## config.mk

```make
export PLATFORM = asap7
export DESIGN_NAME = multicycle_ctrl_fsm_flat
export DESIGN_NICKNAME = d
export VERILOG_FILES = /design/src/rtl/multicycle_ctrl_fsm_pkg.sv /design/src/rtl/multicycle_ctrl_fsm_if.sv /design/src/rtl/multicycle_ctrl_fsm_mem_wait_timer.sv /design/src/rtl/multicycle_ctrl_fsm.sv /design/src/flat_wrapper.sv
export SDC_FILE = /design/constraint.sdc
export NUM_CORES = 1
export LEC_CHECK = 0
export BUFFER_PORTS_ARGS = -buffer_cell BUFx3_ASAP7_75t_R
export CELL_PAD_IN_SITES_DETAIL_PLACEMENT = 0
export CELL_PAD_IN_SITES_GLOBAL_PLACEMENT = 1
export CORE_AREA = 2 2 11.8 8.1
export CORNER = BC
export CTS_CLUSTER_SIZE = 24
export DETAILED_ROUTE_END_ITERATION = 10
export DIE_AREA = 0 0 13.8 10.1
export MAX_ROUTING_LAYER = M5
export PLACE_DENSITY_LB_ADDON = 0.1
export SETUP_SLACK_MARGIN = 2.0
export SYNTH_ARGS = -nofsm -noshare
export SYNTH_HDL_FRONTEND = slang
export SYNTH_SLANG_ARGS = --single-unit
```

## constraint.sdc

```tcl
# times in ps, capacitances in fF
create_clock -name clk -period 220 [get_ports clk]
set_input_delay 55 -clock clk [delete_from_list [all_inputs] [get_ports clk]]
set_output_delay 55 -clock clk [all_outputs]
set_load 1 [all_outputs]
```

## src/rtl/multicycle_ctrl_fsm_pkg.sv

```systemverilog
// Shared types for the multi-cycle control sequencer: state encoding,
// instruction class codes, default field widths and the registered strobe bundle.
package ctrl_pkg;

    localparam int ALU_OP_W_DEF   = 4;
    localparam int SHIFT_OP_W_DEF = 3;

    localparam logic [1:0] CLS_DP  = 2'b00;
    localparam logic [1:0] CLS_LDR = 2'b01;
    localparam logic [1:0] CLS_STR = 2'b10;
    localparam logic [1:0] CLS_B   = 2'b11;

    typedef enum logic [3:0] {
        S_IDLE     = 4'd0,
        S_FETCH    = 4'd1,
        S_DECODE   = 4'd2,
        S_EXEC     = 4'd3,
        S_WB       = 4'd4,
        S_MEM_REQ  = 4'd5,
        S_MEM_WAIT = 4'd6,
        S_MEM_WB   = 4'd7,
        S_BRANCH   = 4'd8,
        S_FAULT    = 4'd9
    } state_t;

    typedef struct packed {
        logic write_pc;
        logic write_ir;
        logic write_reg;
        logic pc_sel;
        logic la;
        logic lb;
        logic lc;
        logic lf;
        logic mem_req;
        logic mem_we;
        logic reg_src;
        logic fault;
    } strobes_t;

endpackage

```

## src/rtl/multicycle_ctrl_fsm_if.sv

```systemverilog
// Data-memory request/acknowledge handshake between the sequencer and the memory port.
interface multicycle_ctrl_fsm_if;
    logic mem_req;
    logic mem_we;
    logic mem_ack;

    modport master (output mem_req, output mem_we, input mem_ack);
    modport slave  (input mem_req, input mem_we, output mem_ack);
endinterface

```

## src/rtl/multicycle_ctrl_fsm_mem_wait_timer.sv

```systemverilog
// Wait-state counter for MEM_WAIT: cleared by load, counts while enabled,
// flags timeout at WAIT_MAX and saturates there so it can never wrap.
module mem_wait_timer #(
    parameter int WAIT_MAX = 15
) (
    input  logic clk,
    input  logic rst,
    input  logic load,
    input  logic en,
    output logic timeout
);
    localparam int CNT_W = $clog2(WAIT_MAX + 1);

    logic [CNT_W-1:0] cnt_q;

    always_ff @(posedge clk or negedge rst) begin
        if (!rst)
            cnt_q <= '0;
        else if (load)
            cnt_q <= '0;
        else if (en && !timeout)
            cnt_q <= cnt_q + CNT_W'(1);
    end

    assign timeout = (cnt_q == CNT_W'(WAIT_MAX));

endmodule

```

## src/rtl/multicycle_ctrl_fsm.sv

```systemverilog
// Multi-cycle control sequencer for DP/LDR/STR/B with memory wait-state timeout.
// Optional CTRL_PSR_WRITE_EN adds write_cpsr/write_spsr strobes.
module multicycle_ctrl_fsm
    import ctrl_pkg::*;
#(
    parameter int ALU_OP_W   = ALU_OP_W_DEF,
    parameter int SHIFT_OP_W = SHIFT_OP_W_DEF,
    parameter int WAIT_MAX   = 15
) (
    input  logic                    clk,
    input  logic                    rst,
    input  logic                    ir_valid,
    input  logic [1:0]              instr_class,
    input  logic                    rm_imm_s,
    input  logic [1:0]              rs_imm_s,
    input  logic [SHIFT_OP_W-1:0]   shift_op,
    input  logic [ALU_OP_W-1:0]     alu_op,
    input  logic                    s_bit,
    input  logic                    cond_fail,
    multicycle_ctrl_fsm_if.master   mem,
    output logic                    write_pc,
    output logic                    write_ir,
    output logic                    write_reg,
    output logic                    pc_sel,
    output logic                    la,
    output logic                    lb,
    output logic                    lc,
    output logic                    lf,
    output logic                    reg_src,
    output logic                    rm_imm_s_ctrl,
    output logic [1:0]              rs_imm_s_ctrl,
    output logic [SHIFT_OP_W-1:0]   shift_op_ctrl,
    output logic [ALU_OP_W-1:0]     alu_op_ctrl,
    output logic                    s_ctrl,
    output logic                    fault
`ifdef CTRL_PSR_WRITE_EN
    ,
    output logic                    write_cpsr,
    output logic                    write_spsr
`endif
);

    state_t   state_q, state_d;
    strobes_t out_q, out_d;
    logic     tmr_load, tmr_en, tmr_timeout;

    mem_wait_timer #(.WAIT_MAX(WAIT_MAX)) u_timer (
        .clk     (clk),
        .rst     (rst),
        .load    (tmr_load),
        .en      (tmr_en),
        .timeout (tmr_timeout)
    );

    assign tmr_load = (state_q == S_MEM_REQ);
    assign tmr_en   = (state_q == S_MEM_WAIT);

    // Next state, then strobes decoded from that next state so they line up
    // with the state register after the edge.
    always_comb begin
        state_d = state_q;
        out_d   = '0;

        case (state_q)
            S_IDLE:   state_d = S_FETCH;
            S_FETCH:  if (ir_valid) state_d = S_DECODE;
            S_DECODE: state_d = S_EXEC;
            S_EXEC: begin
                if (cond_fail)
                    state_d = S_FETCH;
                else begin
                    case (instr_class)
                        CLS_DP:  state_d = S_WB;
                        CLS_LDR: state_d = S_MEM_REQ;
                        CLS_STR: state_d = S_MEM_REQ;
                        default: state_d = S_BRANCH;
                    endcase
                end
            end
            S_WB:      state_d = S_FETCH;
            S_MEM_REQ: state_d = S_MEM_WAIT;
            // The registered mem_we tells a store (back to FETCH) from a load.
            S_MEM_WAIT: begin
                if (mem.mem_ack)
                    state_d = out_q.mem_we ? S_FETCH : S_MEM_WB;
                else if (tmr_timeout)
                    state_d = S_FAULT;
            end
            S_MEM_WB:  state_d = S_FETCH;
            S_BRANCH:  state_d = S_FETCH;
            S_FAULT:   state_d = S_FAULT;
            default:   state_d = S_IDLE;
        endcase

        case (state_d)
            S_FETCH: begin
                out_d.write_pc = 1'b1;
                out_d.write_ir = ir_valid;
            end
            S_DECODE: begin
                out_d.la = 1'b1;
                out_d.lb = 1'b1;
                out_d.lc = 1'b1;
            end
            S_EXEC:    out_d.lf = s_bit;
            S_WB:      out_d.write_reg = 1'b1;
            S_MEM_REQ: begin
                out_d.mem_req = 1'b1;
                out_d.mem_we  = (instr_class == CLS_STR);
            end
            S_MEM_WAIT: begin
                out_d.mem_req = 1'b1;
                out_d.mem_we  = out_q.mem_we;
            end
            S_MEM_WB: begin
                out_d.write_reg = 1'b1;
                out_d.reg_src   = 1'b1;
            end
            S_BRANCH: begin
                out_d.write_pc = 1'b1;
                out_d.pc_sel   = 1'b1;
            end
            S_FAULT:  out_d.fault = 1'b1;
            default: ;
        endcase
    end

    always_ff @(posedge clk or negedge rst) begin
        if (!rst) begin
            state_q <= S_IDLE;
            out_q   <= '0;
        end else begin
            state_q <= state_d;
            out_q   <= out_d;
        end
    end

    // Decode fields are captured on entry to EXEC and held until the next EXEC.
    always_ff @(posedge clk or negedge rst) begin
        if (!rst) begin
            rm_imm_s_ctrl <= 1'b0;
            rs_imm_s_ctrl <= '0;
            shift_op_ctrl <= '0;
            alu_op_ctrl   <= '0;
            s_ctrl        <= 1'b0;
        end else if (state_d == S_EXEC) begin
            rm_imm_s_ctrl <= rm_imm_s;
            rs_imm_s_ctrl <= rs_imm_s;
            shift_op_ctrl <= shift_op;
            alu_op_ctrl   <= alu_op;
            s_ctrl        <= s_bit && (instr_class == CLS_DP);
        end
    end

    assign write_pc    = out_q.write_pc;
    assign write_ir    = out_q.write_ir;
    assign write_reg   = out_q.write_reg;
    assign pc_sel      = out_q.pc_sel;
    assign la          = out_q.la;
    assign lb          = out_q.lb;
    assign lc          = out_q.lc;
    assign lf          = out_q.lf;
    assign reg_src     = out_q.reg_src;
    assign fault       = out_q.fault;
    assign mem.mem_req = out_q.mem_req;
    assign mem.mem_we  = out_q.mem_we;

`ifdef CTRL_PSR_WRITE_EN
    always_ff @(posedge clk or negedge rst) begin
        if (!rst)
            write_cpsr <= 1'b0;
        else
            write_cpsr <= (state_d == S_WB) && s_ctrl;
    end

    // SPSR writes are reserved for a future exception model.
    assign write_spsr = 1'b0;
`endif

endmodule

```

## src/flat_wrapper.sv

```systemverilog
// flat-port wrapper written by rule: the top's interface ports become plain ports
module multicycle_ctrl_fsm_flat import ctrl_pkg::*;
#(
    parameter int ALU_OP_W   = ALU_OP_W_DEF,
    parameter int SHIFT_OP_W = SHIFT_OP_W_DEF,
    parameter int WAIT_MAX   = 15
)
  (clk, rst, ir_valid, instr_class, rm_imm_s, rs_imm_s, shift_op, alu_op, s_bit, cond_fail, write_pc, write_ir, write_reg, pc_sel, la, lb, lc, lf, reg_src, rm_imm_s_ctrl, rs_imm_s_ctrl, shift_op_ctrl, alu_op_ctrl, s_ctrl, fault, mem_mem_req, mem_mem_we, mem_mem_ack);
  multicycle_ctrl_fsm_if mem_i ();
  input  logic clk;
  input  logic rst;
  input  logic ir_valid;
  input  logic [1:0] instr_class;
  input  logic rm_imm_s;
  input  logic [1:0] rs_imm_s;
  input  logic [SHIFT_OP_W-1:0] shift_op;
  input  logic [ALU_OP_W-1:0] alu_op;
  input  logic s_bit;
  input  logic cond_fail;
  output logic write_pc;
  output logic write_ir;
  output logic write_reg;
  output logic pc_sel;
  output logic la;
  output logic lb;
  output logic lc;
  output logic lf;
  output logic reg_src;
  output logic rm_imm_s_ctrl;
  output logic [1:0] rs_imm_s_ctrl;
  output logic [SHIFT_OP_W-1:0] shift_op_ctrl;
  output logic [ALU_OP_W-1:0] alu_op_ctrl;
  output logic s_ctrl;
  output logic fault;
  output wire logic [$bits(mem_i.mem_req)-1:0] mem_mem_req;
  output wire logic [$bits(mem_i.mem_we)-1:0] mem_mem_we;
  input wire logic [$bits(mem_i.mem_ack)-1:0] mem_mem_ack;
  assign mem_mem_req = mem_i.mem_req;
  assign mem_mem_we = mem_i.mem_we;
  assign mem_i.mem_ack = mem_mem_ack;
  multicycle_ctrl_fsm #(.ALU_OP_W(ALU_OP_W), .SHIFT_OP_W(SHIFT_OP_W), .WAIT_MAX(WAIT_MAX)) u_core (.clk(clk), .rst(rst), .ir_valid(ir_valid), .instr_class(instr_class), .rm_imm_s(rm_imm_s), .rs_imm_s(rs_imm_s), .shift_op(shift_op), .alu_op(alu_op), .s_bit(s_bit), .cond_fail(cond_fail), .mem(mem_i), .write_pc(write_pc), .write_ir(write_ir), .write_reg(write_reg), .pc_sel(pc_sel), .la(la), .lb(lb), .lc(lc), .lf(lf), .reg_src(reg_src), .rm_imm_s_ctrl(rm_imm_s_ctrl), .rs_imm_s_ctrl(rs_imm_s_ctrl), .shift_op_ctrl(shift_op_ctrl), .alu_op_ctrl(alu_op_ctrl), .s_ctrl(s_ctrl), .fault(fault));
endmodule
```

## asap7_excerpts/config.mk

```make
# From asap7/config.mk (excerpt)
# The design's config.mk overrides what is set with ?=.
export DONT_USE_CELLS          = *x1p*_ASAP7* *xp*_ASAP7*
export DONT_USE_CELLS          += SDF* ICG*
export PLACE_DENSITY ?= 0.60
export MIN_ROUTING_LAYER       ?= M2
export MIN_CLK_ROUTING_LAYER   ?= M4
export MAX_ROUTING_LAYER       ?= M7
```

## asap7_excerpts/tech.lef

```lef
# From asap7/lef/asap7_tech_1x_201209.lef (excerpt)
LAYER M1
  TYPE ROUTING ;
  DIRECTION VERTICAL ;
  PITCH 0.036 ;
  WIDTH 0.018 ;
END M1
LAYER M2
  TYPE ROUTING ;
  DIRECTION HORIZONTAL ;
  WIDTH 0.018 ;
  PITCH 0.045 0.036 ;
END M2
LAYER M3
  TYPE ROUTING ;
  DIRECTION VERTICAL ;
  PITCH 0.036 ;
  WIDTH 0.018 ;
END M3
LAYER M4
  TYPE ROUTING ;
  DIRECTION HORIZONTAL ;
  PITCH 0.048 ;
  WIDTH 0.024 ;
END M4
LAYER M5
  TYPE ROUTING ;
  DIRECTION VERTICAL ;
  PITCH 0.048 ;
  WIDTH 0.024 ;
END M5
LAYER M6
  TYPE ROUTING ;
  DIRECTION HORIZONTAL ;
  PITCH 0.064 ;
  WIDTH 0.032 ;
END M6
LAYER M7
  TYPE ROUTING ;
  DIRECTION VERTICAL ;
  PITCH 0.064 ;
  WIDTH 0.032 ;
  TYPE ROUTING ;
  DIRECTION VERTICAL ;
END M7
# From asap7/lef/asap7sc7p5t_28_R_1x_220121a.lef (excerpt)
SITE asap7sc7p5t
  CLASS CORE ;
  SIZE 0.054 BY 0.270 ;
END asap7sc7p5t
```

## asap7_excerpts/setRC.tcl

```tcl
# From asap7/setRC.tcl (excerpt)
# kohm/um and fF/um, for estimates until the routed wires are extracted.
set_layer_rc -layer M2 -resistance 4.62311E-02 -capacitance 1.84542E-01
set_layer_rc -layer M3 -resistance 3.63251E-02 -capacitance 1.53955E-01
set_layer_rc -layer M4 -resistance 2.03083E-02 -capacitance 1.89434E-01
set_layer_rc -layer M5 -resistance 1.93005E-02 -capacitance 1.71593E-01
set_layer_rc -layer M6 -resistance 1.18619E-02 -capacitance 1.76146E-01
set_layer_rc -layer M7 -resistance 1.25311E-02 -capacitance 1.47030E-01
set_wire_rc -signal -resistance 3.23151E-02 -capacitance 1.73323E-01
set_wire_rc -clock -resistance 5.13971E-02 -capacitance 1.44549E-01
```

## asap7_excerpts/cells.lib

```liberty
/* Parts of the Liberty data used for synthesis and timing (excerpt, values as in the source).
   Cells: for some kinds of gate, the type with the most instances after synthesis of the first run.
   Some cells of the worst setup path after layout of the first run are included. Delay tables are
   given for some arcs of that path. Of an arc's conditions, only those that set its delay on the
   path are kept. Further tables are examples, with their first few index points only. All files
   have the units and conditions of the first. Other cells, attributes and tables are omitted. */
/* asap7/lib/NLDM/asap7sc7p5t_AO_RVT_FF_nldm_211120.lib.gz */
library (asap7sc7p5t_AO_RVT_FF_nldm_211120) {
  delay_model : table_lookup;
  capacitive_load_unit (1,ff);
  leakage_power_unit : "1pW";
  time_unit : "1ps";
  voltage_unit : "1V";
  nom_temperature : 0;
  nom_voltage : 0.77;
  operating_conditions (PVT_0P77V_0C) {
    process : 1;
    temperature : 0;
    voltage : 0.77;
  }
  lu_table_template (delay_template_7x7_x1) {
    variable_1 : input_net_transition;
    variable_2 : total_output_net_capacitance;
  }
  cell (AO21x1_ASAP7_75t_R) {
    area : 0.08748;
    leakage_power () {
      value : 82.0151;
    }
    pin (Y) {
      direction : output;
      function : "(A1 * A2) + (B)";
    }
    pin (A1) {
      direction : input;
      capacitance : 0.620008;
    }
    pin (A2) {
      direction : input;
      capacitance : 0.634173;
    }
    pin (B) {
      direction : input;
      capacitance : 0.634463;
    }
  }
  cell (AO221x1_ASAP7_75t_R) {
    area : 0.1458;
    pin (Y) {
      direction : output;
      function : "(A1 * A2) + (B1 * B2) + (C)";
      timing () {
        related_pin : "A1";
        timing_sense : positive_unate;
        timing_type : combinational;
        when : "(A2 * !B1 * !B2 * !C)";
        cell_rise (delay_template_7x7_x1) {
          index_1 ("5, 10, 20, 40, 80, 160, 320");
          index_2 ("0.72, 1.44, 2.88, 5.76, 11.52, 23.04, 46.08");
          values ( \
            "19.8954, 22.4486, 26.8362, 34.8002, 50.096, 80.3609, 140.728", \
            "21.2331, 23.7897, 28.1903, 36.1575, 51.4489, 81.7186, 142.086", \
            "24.2668, 26.8135, 31.1992, 39.1627, 54.4565, 84.7277, 145.097", \
            "29.4002, 31.9914, 36.3843, 44.3529, 59.6784, 89.959, 150.341", \
            "36.5042, 39.1079, 43.5215, 51.5356, 66.9497, 97.2468, 157.639", \
            "46.2505, 49.058, 53.6182, 61.645, 76.9626, 107.578, 168.146", \
            "59.3909, 62.5544, 67.3898, 75.5694, 90.8972, 121.16, 181.65" \
          );
        }
      }
    }
    pin (A1) {
      direction : input;
      capacitance : 0.524398;
    }
    pin (A2) {
      direction : input;
      capacitance : 0.490212;
    }
    pin (B1) {
      direction : input;
      capacitance : 0.570435;
    }
    pin (B2) {
      direction : input;
      capacitance : 0.537586;
    }
    pin (C) {
      direction : input;
      capacitance : 0.534412;
    }
  }
}
/* asap7/lib/NLDM/asap7sc7p5t_INVBUF_RVT_FF_nldm_220122.lib.gz */
library (asap7sc7p5t_INVBUF_RVT_FF_nldm_211120) {
  cell (INVx1_ASAP7_75t_R) {
    area : 0.04374;
    leakage_power () {
      value : 32.6162;
    }
    pin (Y) {
      direction : output;
      function : "!A";
    }
    pin (A) {
      direction : input;
      capacitance : 0.683716;
    }
  }
}
/* asap7/lib/NLDM/asap7sc7p5t_SIMPLE_RVT_FF_nldm_211120.lib.gz */
library (asap7sc7p5t_SIMPLE_RVT_FF_nldm_250407) {
  lu_table_template (delay_template_7x7) {
    variable_1 : input_net_transition;
    variable_2 : total_output_net_capacitance;
  }
  cell (AND2x2_ASAP7_75t_R) {
    area : 0.08748;
    cell_leakage_power : 91.3895;
    leakage_power () {
      value : 91.3895;
    }
    pin (Y) {
      direction : output;
      function : "(A * B)";
    }
    pin (A) {
      direction : input;
      capacitance : 0.565527;
    }
    pin (B) {
      direction : input;
      capacitance : 0.577011;
    }
  }
  cell (OR4x1_ASAP7_75t_R) {
    area : 0.10206;
    pin (Y) {
      direction : output;
      function : "(A) + (B) + (C) + (D)";
      timing () {
        related_pin : "A";
        timing_sense : positive_unate;
        timing_type : combinational;
        cell_fall (delay_template_7x7) {
          index_1 ("5, 10, 20, 40, 80, 160, 320");
          index_2 ("0.72, 1.44, 2.88, 5.76, 11.52, 23.04, 46.08");
          values ( \
            "21.6998, 24.5747, 29.284, 37.2037, 51.3206, 78.2612, 131.569", \
            "22.7491, 25.6279, 30.3266, 38.2458, 52.3677, 79.3021, 132.608", \
            "25.4538, 28.3186, 33.0125, 40.9382, 55.0602, 81.9959, 135.314", \
            "30.3312, 33.297, 38.0753, 46.0905, 60.2347, 87.1943, 140.498", \
            "37.6556, 40.5978, 45.3613, 53.4889, 67.9403, 95.1434, 148.431", \
            "48.9856, 52.0806, 56.9736, 65.1252, 79.5009, 106.748, 160.398", \
            "67.2928, 70.6477, 75.931, 84.2752, 98.6505, 125.812, 179.486" \
          );
        }
      }
    }
    pin (A) {
      direction : input;
      capacitance : 0.65693;
    }
    pin (B) {
      direction : input;
      capacitance : 0.613645;
    }
    pin (C) {
      direction : input;
      capacitance : 0.612334;
    }
    pin (D) {
      direction : input;
      capacitance : 0.630443;
    }
  }
}
/* asap7/lib/NLDM/asap7sc7p5t_SEQ_RVT_FF_nldm_220123.lib */
library (asap7sc7p5t_SEQ_RVT_FF_nldm_220123) {
  lu_table_template (delay_template_7x7) {
    variable_1 : input_net_transition;
    variable_2 : total_output_net_capacitance;
  }
  power_lut_template (passive_power_template_7x1) {
    variable_1 : input_transition_time;
  }
  cell (DFFASRHQNx1_ASAP7_75t_R) {
    area : 0.37908;
    leakage_power () {
      value : 190.671;
    }
    pin (QN) {
      direction : output;
      function : "IQN";
      timing () {
        related_pin : "CLK";
        timing_sense : non_unate;
        timing_type : rising_edge;
        cell_fall (delay_template_7x7) {
          index_1 ("5, 10, 20, 40, 80, 160, 320");
          index_2 ("0.72, 1.44, 2.88, 5.76, 11.52, 23.04, 46.08");
          values ( \
            "36.5224, 40.4407, 46.7566, 56.3899, 71.9257, 99.6584, 153.253", \
            "38.0546, 41.9779, 48.2945, 57.9249, 73.4601, 101.169, 154.744", \
            "40.8568, 44.7739, 51.0991, 60.73, 76.2625, 103.966, 157.508", \
            "45.0069, 48.9207, 55.2367, 64.8754, 80.4174, 108.155, 161.747", \
            "50.5199, 54.4289, 60.7485, 70.3828, 85.9414, 113.695, 167.257", \
            "57.7569, 61.6462, 67.9493, 77.5765, 93.1119, 120.851, 174.49", \
            "66.8251, 70.6945, 76.9778, 86.5942, 102.135, 129.85, 183.41" \
          );
        }
      }
    }
    pin (CLK) {
      direction : input;
      capacitance : 0.503152;
      internal_power () {
        when : "(!D * !RESETN * !SETN * !QN)";
        rise_power (passive_power_template_7x1) {
          index_1 ("5, 10, 20");
          values ( \
            "0.3345, 0.32966, 0.324972" \
          );
        }
      }
    }
    pin (D) {
      direction : input;
      capacitance : 0.623429;
    }
    pin (RESETN) {
      direction : input;
      capacitance : 0.802909;
    }
    pin (SETN) {
      direction : input;
      capacitance : 1.16446;
    }
    ff (IQN,IQNN) {
      clear : "!SETN";
      clocked_on : "CLK";
      next_state : "!D";
      preset : "!RESETN";
    }
  }
}
```

After elaboration in Yosys (flattened, before gate mapping)
Cells that the tools add are included.
{ "op_classes": {"addsub": 1, "n_eq_ne": 21, "muxes": 18, "n_reduce_logical": 10} }
{ "ops": {"columns": ["op", "count"], "rows": [
  ["4-bit by 3-bit == test with 1-bit output (second input constant)", 8],
  ["4-bit one-hot mux with 7 select lines", 1],
  ["4-bit two-way mux", 6],
  ["4-bit == test (second input constant)", 5],
  ["4-bit by 2-bit == test with 1-bit output (second input constant)", 4],
  ["4-bit by 1-bit == test with 1-bit output (second input constant)", 2],
  ["4-bit one-hot mux with 2 select lines", 1],
  ["1-bit two-way mux", 7],
  ["3-bit two-way mux", 2],
  ["2-bit OR reduction", 3],
  ["4-bit by 1-bit adder with 4-bit output (second input constant)", 1],
  ["4-bit zero test", 1],
  ["2-bit one-hot mux with 2 select lines", 1],
  ["4-bit OR reduction", 1],
  ["2-bit by 1-bit == test with 1-bit output (second input constant)", 1],
  ["2-bit == test (second input constant)", 1],
  ["1-bit logical AND", 2],
  ["2-bit zero test", 1],
  ["2-bit nonzero test", 1],
  ["1-bit zero test", 1]
]} }
{ "totals": {"regBits": 31, "input_bits": 18, "output_inout_bits": 23} }

Logic depth before layout (Yosys ltp)
Gate-level depths: netlist of the first run.
{ "logic_depth": {"ltp_word": 8, "depth_mapped": 7, "mapped_depth_nobuf": 5} }

Hierarchy
A second synthesis of the first run with hierarchy kept.
{ "hier_totals": {"hier_cells": 153, "area_unflattened_um2": 21.331} }
{ "modules_own_cells": {"columns": ["module", "instances", "cells_each", "area_per_inst_um2"], "rows": [
  ["multicycle_ctrl_fsm", 1, 130, 18.050],
  ["mem_wait_timer", 1, 23, 3.280]
]} }

Worst setup path before layout of the first run
No wires, ideal clock.
{ "synth_path": {"kind": "register to register", "startpoint": "register u_core.u_timer.cnt_q[0]", "endpoint": "register u_core.out_q, in the netlist u_core.write_ir", "t_arrival_ps": 206.2, "required_time_ps": 205.0, "slack_ps": -1.2, "path_stages_with_launch": 7, "synth_period_minus_slack_ps": 221.2, "cell_sequence": "DFFASRHQNx1 -> OR4x1 -> NAND3x1 -> AO221x1 -> BUFx6f -> AND5x2 -> AND5x2"} }
{ "synth_lines": {"columns": ["item", "line_no", "text"], "rows": [
  ["start, declared", "multicycle_ctrl_fsm_mem_wait_timer.sv:14", "logic [CNT_W-1:0] cnt_q;"],
  ["start signal, assigned", "multicycle_ctrl_fsm_mem_wait_timer.sv:22", "cnt_q <= cnt_q + CNT_W'(1);"],
  ["end signal, assigned", "multicycle_ctrl_fsm.sv:134", "out_q <= out_d;"],
  ["end, declared", "multicycle_ctrl_fsm.sv:44", "strobes_t out_q, out_d;"]
]} }

Cells and area after synthesis of the first run, for the excerpt's cell types
{ "synth_cells_by_type": {"columns": ["lib_cell", "count", "area_um2"], "rows": [
  ["INVx1", 37, 1.618],
  ["DFFASRHQNx1", 29, 10.993],
  ["AND2x2", 10, 0.875],
  ["AO21x1", 10, 0.875],
  ["OR4x1", 9, 0.919],
  ["AO221x1", 1, 0.146],
  ["other types (20)", 56, 5.832],
  ["total", 152, 21.258]
]} }

Worst setup path after layout of the first run, arc by arc
With extracted wires. A load is pins plus wire; the timer also models wire resistance, so a delay can differ from the table's value at that load.
{ "layout_launch": {"kind": "register to register", "launch_clock_arrival_ps": 35.7} }
{ "layout_arcs": {"columns": ["lib_cell", "arc", "edge_in_out", "wire_delay_in_ps", "in_slew_ps", "load_fF", "arc_delay_ps"], "rows": [
  ["DFFASRHQNx1", "CLK->QN", "rise->fall", 0.0, 20.0, 2.76, 50.5],
  ["OR4x1", "A->Y", "fall->fall", 0.2, 26.5, 3.20, 35.4],
  ["NAND3x1", "A->Y", "fall->rise", 0.4, 23.2, 2.87, 19.0],
  ["AO221x1", "A1->Y", "rise->rise", 0.3, 33.1, 2.79, 34.2],
  ["AND5x2", "A->Y", "rise->rise", 0.2, 22.0, 3.13, 28.9],
  ["AND5x2", "E->Y", "rise->rise", 0.3, 17.4, 0.67, 29.6]
]} }
{ "layout_capture": {"t_arrival_ps": 234.7, "required_time_ps": 243.6, "slack_ps": 8.9} }

==> results.cfg, run 1 <==
[power_and_ir_drop]
cellLeakagePower_nw = 13.8
p_total_mw = 0.855
peakVddDrop_v = 0.00984
power_density_nw_per_um2 = 30600

[clock_tree]
cts_buffer_depth = 2
cts-root-buf = BUFx2
clock-sinks = 29
insertion_delay_ps = 36
clkTransAtPathRegs_ps = 20
numCtsBuffers = 5
h-tree-depth = 2
cts_tree = done
hold_buffers = 0

[synth]
synth_area_leaders = DFFASRHQNx1 52%, INVx1 7.6%, OR4x1 4.3%
ys_seq_area_frac = 0.517
synth_ff_type = DFFASRHQNx1
ys_types = 26
async_flop_share = 1.00
syn_inst = 152
synth_common_cells = 37 x INVx1, 29 x DFFASRHQNx1, 10 x AND2x2, 10 x AO21x1, 9 x OR4x1
ys_ff_latch = 29
ys_warn_count = 1
synth_top_area_frac = 0.517
yosysTopAreaCell = DFFASRHQNx1
syn_area_per_cell_um2 = 0.140
synth_area_um2 = 21.3
synth_most_common_cell = INVx1

[global_routing]
grt_pass1_wl_um = 741
overflow = 0
grt_max_degree = 30
grtUsageTotal = 0.0541
grt_pass1_vias = 1460

[setup_path]
timing.rr.start = u_core.u_timer.cnt_q[1]
r2r_end = u_core.write_ir
rrSetupSlack_ps = 9
cp_top_family = simple AND/OR/NAND/NOR gates
end_kind = register
cp_num_buf_inv = 0
start_kind = register
reg2regPathDepth = 5
worstSetupPathType = register to register
path_common_cell = AND5x2
cp.required_ps = 244
cpPeakStageDelay_ps = 50
cp_cell_sequence = OR4x1 -> NAND3x1 -> AO221x1 -> AND5x2 -> AND5x2
critPathMaxFanout = 4
slowest_stage = DFFASRHQNx1
arrival_ps = 235

[route]
wl_m2_um = 205
drtIter0Drc = 22
post_drt_wl_per_cell_um = 1.73
vias = 1571
wl_m4_um = 37
detail-route-antenna-nets = 0
wl_um = 470
remaining_drc_errors = 0
via_per_inst = 5.78
wl_m3_um = 185
first_pass_iters = 2

[finish]
diodes = 0
nets = 245
drive_above_1_share = 0.373
multi_input_area_um2 = 7.74
syn2layout_area_growth_pct = 31.3
nFillCells = 318
seq_area_um2 = 11.0
largest_registers = u_core.alu_op_ctrl x4, u_core.state_q x4, u_core.u_timer.cnt_q x4

[die]
die_x_um = 13.8
initial_core_util = 0.368
fp-row-count = 22
io_pins = 41
coreArea_um2 = 57.7
die_area_um2 = 139
die_y_um = 10.1

[timing]
rsz0062_at_grt = false
maxSlewHeadroom = 0.776
hold_ws_ps = 20.7
post-route-period-util = 0.960
fin_tns_setup_ps = 0
finalSetupViolCount = 0
fmax_ghz = 4.74
finalCriticalPeriod_ps = 211
tightestPinTransition_ps = 71.5
timing_hold_violations_final = 0
finalClockSkew_ps = 2.61
drv_slew = 0

[run_status]
outcome = complete, no violations

[placed_design]
dp_hpwl_um = 378
gp_congestion = 0.602
port_buffers = 40

[min_path]
hold_class = input port to asynchronous set/reset pin

[job]
drv_cap = 0
repair_timing:
action / CTS / global route
gates resized for setup: 0 / 0
endpoints found under the hold margin: 0 / 0
endpoints found under the setup margin: 0 / 1
setup buffers: 0 / 1
worst reg2reg max path, stage delays in order (launching register included):
cell	delay, ps
DFFASRHQNx1	50
OR4x1	36
NAND3x1	19
AO221x1	34
AND5x2	29
AND5x2	30
logic make-up after synthesis:
| logic type | count (synthesis) | synth area share |
|---|---|---|
| other | 1 | 0.00206 |
| and+or+nand+nor | 48 | 0.231 |
| buffers and inverters | 47 | 0.117 |
| xor gates and xnor gates | 1 | 0.00754 |
| DFF | 29 | 0.517 |
| AOI/OAI and AO/OA | 26 | 0.126 |
worst max-delay path by stage:
stage                            start         endpoint  slack, ps  cells after the start
2_1_floorplan  u_core.u_timer.cnt_q[0]  u_core.write_ir          6                      6
3_3_place_gp   u_core.u_timer.cnt_q[1]  u_core.write_ir         13                      5
3_5_place_dp   u_core.u_timer.cnt_q[1]  u_core.write_ir         10                      5
4_1_cts        u_core.u_timer.cnt_q[1]  u_core.write_ir          6                      5
5_1_grt        u_core.u_timer.cnt_q[3]  u_core.write_ir          5                      5
6_report       u_core.u_timer.cnt_q[1]  u_core.write_ir          9                      5
area by class of cell:
class                   count  share of cell area
well taps                  44              0.0460
repair buffers             48               0.150
inverters                  39              0.0622
multi-input cells          75               0.277
tie cells                  29              0.0455
clock buffers               7              0.0219
flip-flops and latches     29               0.394
clock inverters             1             0.00261
power by group:
part	switching, mW	leakage [nW]	internal, mW
logic	0.196	10.2	0.229
clock network	0.0694	0.462	0.0590
registers	0.0388	3.13	0.264
total	0.304	13.8	0.551
metal layers:
metal / global-route usage / part of all wire
M2: 0.0979 / 0.44
M3: 0.0670 / 0.39
M4: 0.0173 / 0.079
M5: 0.0240 / 0.085
M6: - / 0
M7: - / 0
cells in the final DEF, fill, tap and decap left out:
cell type | netlist | routed
BUFx3 | 1 | 48
INVx1 | 37 | 37
DFFASRHQNx1 | 29 | 29
TIEHIx1 | 1 | 29
AND2x2 | 10 | 10
AO21x1 | 10 | 10
OR4x1 | 9 | 9
OA21x2 | 7 | 7
BUFx2 | 5 | 6
NAND2x1 | 5 | 5
OR3x1 | 5 | 5
OR2x2 | 4 | 4
AND3x1 | 4 | 4
AND4x1 | 3 | 3
NOR2x1 | 3 | 3
OAI21x1 | 3 | 3
AO32x1 | 3 | 3
INVx2 | 2 | 2
OA211x2 | 2 | 2
AND5x2 | 2 | 2
AND4x2 | 1 | 1
NAND3x1 | 1 | 1
XOR2x2 | 1 | 1
AO221x1 | 1 | 1
OR5x1 | 1 | 1
INVx3 | 0 | 1
BUFx8 | 0 | 1
through the flow:
step                      setup slack (ps)  instances  utilization  instance area (um^2)
after floorplan                       6.44        180            -                  22.5
after global placement                13.0        263        0.470                  27.1
after detailed placement              9.82        263        0.470                  27.1
after CTS                             6.45        271        0.482                  27.8
after global routing                  4.83        272        0.483                  27.9
final                                 8.87        272        0.483                  27.9
Power figures use the tool's default switching activity.
==> inputs of run 2 (changes only) <==
--- a/config.mk
+++ b/config.mk
@@ -14,8 +14,7 @@
 export DETAILED_ROUTE_END_ITERATION = 10
 export DIE_AREA = 0 0 13.8 10.1
 export MAX_ROUTING_LAYER = M5
-export PLACE_DENSITY_LB_ADDON = 0.1
-export SETUP_SLACK_MARGIN = 2.0
+export PLACE_DENSITY = 0.76
 export SYNTH_ARGS = -nofsm -noshare
 export SYNTH_HDL_FRONTEND = slang
 export SYNTH_SLANG_ARGS = --single-unit
==> run 2 against run 1 <==
Clock power grew 33%. Sequential power grew 3%. Clock skew grew 0.10 ps. Non-clock buffer count grew 1. Sequential share of layout area shrank 0.49 points. Global-route usage shrank 0.19 points. First-iteration DRC count grew 73%. Worst hold slack lost 1.3 ps.
==> results.cfg, run 2 (synthesis results as in run 1) <==
[placed_design]
port_buffers = 40
gp_congestion = 0.605
dp_hpwl_um = 365

[global_routing]
grt_pass1_wl_um = 714
overflow = 0
grt_max_degree = 30
grt_pass1_vias = 1442
grtUsageTotal = 0.0522

[timing]
drv_slew = 0
finalClockSkew_ps = 2.71
fmax_ghz = 4.68
finalSetupViolCount = 0
timing_hold_violations_final = 0
tightestPinTransition_ps = 72.9
fin_tns_setup_ps = 0
post-route-period-util = 0.970
rsz0062_at_grt = false
maxSlewHeadroom = 0.772
finalCriticalPeriod_ps = 213

[clock_tree]
cts_tree = done
cts-root-buf = BUFx2
numCtsBuffers = 5
clkTransAtPathRegs_ps = 21
clock-sinks = 29
h-tree-depth = 2
cts_buffer_depth = 2
cts-resized-gates = 0
hold_buffers = 0
post_cts.repair.setup_buffers = 1
insertion_delay_ps = 36

[finish]
nFillCells = 313
utilization = 0.489
syn2layout_area_growth_pct = 32.9
diodes = 0
nets = 246
multi_input_area_um2 = 7.74
largest_registers = u_core.alu_op_ctrl x4, u_core.state_q x4, u_core.u_timer.cnt_q x4
seq_area_um2 = 11.0
final_cell_mix = 49 x BUFx3, 37 x INVx1, 29 x DFFASRHQNx1, 29 x TIEHIx1
layout_commonest_cell = BUFx3
drive_above_1_share = 0.376

[setup_path]
r2r_end = u_core.write_ir
worstSetupPathType = register to register
slowest_stage = DFFASRHQNx1
cpPeakStageDelay_ps = 66
startpoint = u_core.state_q[1]
cp_top_family = simple AND/OR/NAND/NOR gates
start_kind = register
reg2regPathDepth = 5
critPathMaxFanout = 9
cp_cell_sequence = INVx2 -> AND4x2 -> AO221x1 -> AND5x2 -> AND5x2
rrSetupSlack_ps = 7
arrival_ps = 237
cp_num_buf_inv = 1
timing.rr.start = u_core.state_q[1]
path_common_cell = AND5x2
end_kind = register
cp.required_ps = 244

[min_path]
hold_class = input port to asynchronous set/reset pin

[power_and_ir_drop]
peakVddDrop_v = 0.0118
p_total_mw = 0.900
cellLeakagePower_nw = 14.2
power_density_nw_per_um2 = 31800

[die]
die_area_um2 = 139
io_pins = 41
coreArea_um2 = 57.7
fp-row-count = 22
die_x_um = 13.8
initial_core_util = 0.368
die_y_um = 10.1

[route]
detail-route-antenna-nets = 0
wl_um = 452
vias = 1561
post_drt_wl_per_cell_um = 1.66
first_pass_iters = 3
drtIter0Drc = 38
via_per_inst = 5.72
remaining_drc_errors = 0

[run_status]
outcome = complete, no violations

[job]
drv_cap = 0
run 2: cell types whose count changed in the layout (fill, tap and decap cells not counted), sizes merged:
cell  before  now
BUF       55   57
INV       40   39
run 2: where the power goes:
part	total [mW]	internal, mW	leakage (nW)	switching [mW]
combinational	0.419	0.231	10.3	0.188
sequential	0.310	0.264	3.13	0.0463
clock	0.170	0.102	0.750	0.0688
run 2: final cells by class:
type / count / share of cell area
clock buffers: 8 / 0.0335
inverters: 39 / 0.0614
multi-input cells: 75 / 0.274
flip-flops and latches: 29 / 0.389
well taps: 44 / 0.0454
tie cells: 29 / 0.0449
repair buffers: 49 / 0.152
run 2: worst max-delay path by stage:
stage                     cells past startpoint  slack (ps)               to
after detailed placement                      5           1  u_core.write_ir
after global routing                          5           3  u_core.write_ir
after global placement                        5           4  u_core.write_ir
final                                         5           7  u_core.write_ir
after CTS                                     5           8  u_core.write_ir
after floorplan                               6           2  u_core.write_ir
run 2: metal layers:
| metal | wire length [um] | part of all wire | track usage | vias to the layer above |
|---|---|---|---|---|
| M5 | 38 | 0.084 | 0.0216 | 0 |
| M2 | 200 | 0.44 | 0.0977 | 814 |
| M7 | 0 | 0 | - | - |
| M1 | - | - | - | 611 |
| M4 | 41 | 0.091 | 0.0148 | 31 |
| M6 | 0 | 0 | - | 0 |
| M3 | 172 | 0.38 | 0.0646 | 105 |
run 2: metrics by stage:
step | area, um^2 | setup slack, ps | hold WS [ps] | instances
3_3_place_gp | 27.2 | 4.23 | 37.7 | 264
6_report | 28.3 | 6.51 | 19.5 | 273
5_1_grt | 28.3 | 3.35 | 22.2 | 273
4_1_cts | 28.3 | 8.25 | 23.3 | 273
3_5_place_dp | 27.2 | 1.47 | 38.1 | 264
2_1_floorplan | 22.5 | 1.82 | 36.9 | 180
==> inputs of run 3 (changes only) <==
--- a/config.mk
+++ b/config.mk
@@ -15,6 +15,7 @@
 export DIE_AREA = 0 0 13.8 10.1
 export MAX_ROUTING_LAYER = M5
 export PLACE_DENSITY = 0.76
+export RECOVER_POWER = 100
 export SYNTH_ARGS = -nofsm -noshare
 export SYNTH_HDL_FRONTEND = slang
 export SYNTH_SLANG_ARGS = --single-unit
==> run 3 against run 2 <==
Clock skew up 0.061 ps. Register-to-register slack about the same. Via count down 0.38%. Combinational power down 6.2%. Largest cell class unchanged.
==> results.cfg, run 3 (synthesis results as in run 1) <==
[run_status]
outcome = complete, no violations

[finish]
diodes = 0
drive_above_1_share = 0.376
nets = 246
syn2layout_area_growth_pct = 30.9
final_cell_mix = 37 x INVx1, 34 x BUFx2, 29 x DFFASRHQNx1, 29 x TIEHIx1, 20 x BUFx3
largest_registers = u_core.alu_op_ctrl x4, u_core.state_q x4, u_core.u_timer.cnt_q x4
instances_no_fill = 273
layout_commonest_cell = INVx1

[die]
die_x_um = 13.8
die_area_um2 = 139
die_y_um = 10.1
coreArea_um2 = 57.7
fp-row-count = 22
io_pins = 41
initial_core_util = 0.368

[route]
remaining_drc_errors = 0
via_per_inst = 5.70
wl_m4_um = 37
wl_um = 451
detail-route-antenna-nets = 0
first_pass_iters = 3
wl_m2_um = 203
drtIter0Drc = 30
post_drt_wl_per_cell_um = 1.65
wl_m3_um = 170
vias = 1555

[timing]
fin_tns_setup_ps = 0
maxSlewHeadroom = 0.690
drv_slew = 0
finalClockSkew_ps = 2.77
finalSetupViolCount = 0
post-route-period-util = 0.967
finalCriticalPeriod_ps = 213
fmax_ghz = 4.70
tightestPinTransition_ps = 99.1
timing_hold_violations_final = 0
rsz0062_at_grt = false

[clock_tree]
numCtsBuffers = 5
cts_tree = done
clock-sinks = 29
insertion_delay_ps = 36
cts_buffer_depth = 2
hold_buffers = 0
cts-root-buf = BUFx2
clkTransAtPathRegs_ps = 21
cts-resized-gates = 0
h-tree-depth = 2

[placed_design]
port_buffers = 40
gp_congestion = 0.605
dp_hpwl_um = 365
placed_cells = 264

[setup_path]
reg2regPathDepth = 5
start_kind = register
arrival_ps = 236
r2r_end = u_core.write_ir
critPathMaxFanout = 9
timing.rr.start = u_core.state_q[1]
worstSetupPathType = register to register
rrSetupSlack_ps = 7
end_kind = register
cp.required_ps = 244

[global_routing]
grt_max_degree = 30
overflow = 0
grt_pass1_wl_um = 714
grt_pass1_vias = 1442
grtUsageTotal = 0.0522

[power_and_ir_drop]
peakVddDrop_v = 0.0115
power_density_nw_per_um2 = 31400
cellLeakagePower_nw = 13.3

[job]
drv_cap = 0

[min_path]
hold_class = input port to asynchronous set/reset pin
[run 3: cell count changes in the layout (fill, tap and decap cells not counted)]
cell / delta
BUFx2: +29
BUFx3: -29
[run 3: where the power goes]
part           total [mW]  leakage, nW  switching (mW)  internal (mW)
clock network       0.170        0.750          0.0688          0.102
logic               0.393         9.46           0.186          0.207
registers           0.310         3.13          0.0461          0.264
total               0.873         13.3           0.301          0.572
[run 3: per-layer routing]
layer / global-route usage / share of wire
M6: - / 0
M7: - / 0
M3: 0.0646 / 0.38
M2: 0.0977 / 0.45
M5: 0.0216 / 0.086
M4: 0.0148 / 0.082
[run 3: cell type report]
cell class	count	area, um^2
tap	44	1.28
tie	29	1.27
clock buffer	8	0.948
sequential	29	11.0
multi-input combinational	75	7.74
inverter	39	1.74
timing repair buffer	49	3.86
fill	322	29.9
[run 3: how the worst max path moves through the flow]
stage / startpoint / end / depth (start not counted)
6_report: u_core.state_q[1] / u_core.write_ir / 5
5_1_grt: u_core.state_q[1] / u_core.write_ir / 5
4_1_cts: u_core.state_q[1] / u_core.write_ir / 5
3_5_place_dp: u_core.u_timer.cnt_q[0] / u_core.write_ir / 5
3_3_place_gp: u_core.u_timer.cnt_q[0] / u_core.write_ir / 5
2_1_floorplan: u_core.u_timer.cnt_q[0] / u_core.write_ir / 6
[run 3: worst max-delay path, stage by stage, from the launching register on]
cell,delay (ps)
DFFASRHQNx1,66
INVx2,12
AND4x2,28
AO221x1,28
AND5x2,34
AND5x2,30
[run 3: through the flow]
stage,cell area (um^2),utilization,power (mW),hold WS [ps],setup WS (ps)
6_report,27.8,0.482,0.873,26.9,7.17
5_1_grt,27.8,0.482,0.909,27.7,4.18
4_1_cts,28.3,0.489,0.907,23.3,8.25
3_5_place_dp,27.2,0.471,0.733,38.1,1.47
3_3_place_gp,27.2,0.471,0.733,37.7,4.23
2_1_floorplan,22.5,-,0.613,36.9,1.82
[run 3: repair_timing]
item | 4_1_cts | 5_1_grt
hold endpoints to repair | 0 | 0
setup buffers | 1 | 0
setup endpoints to repair | 1 | 0
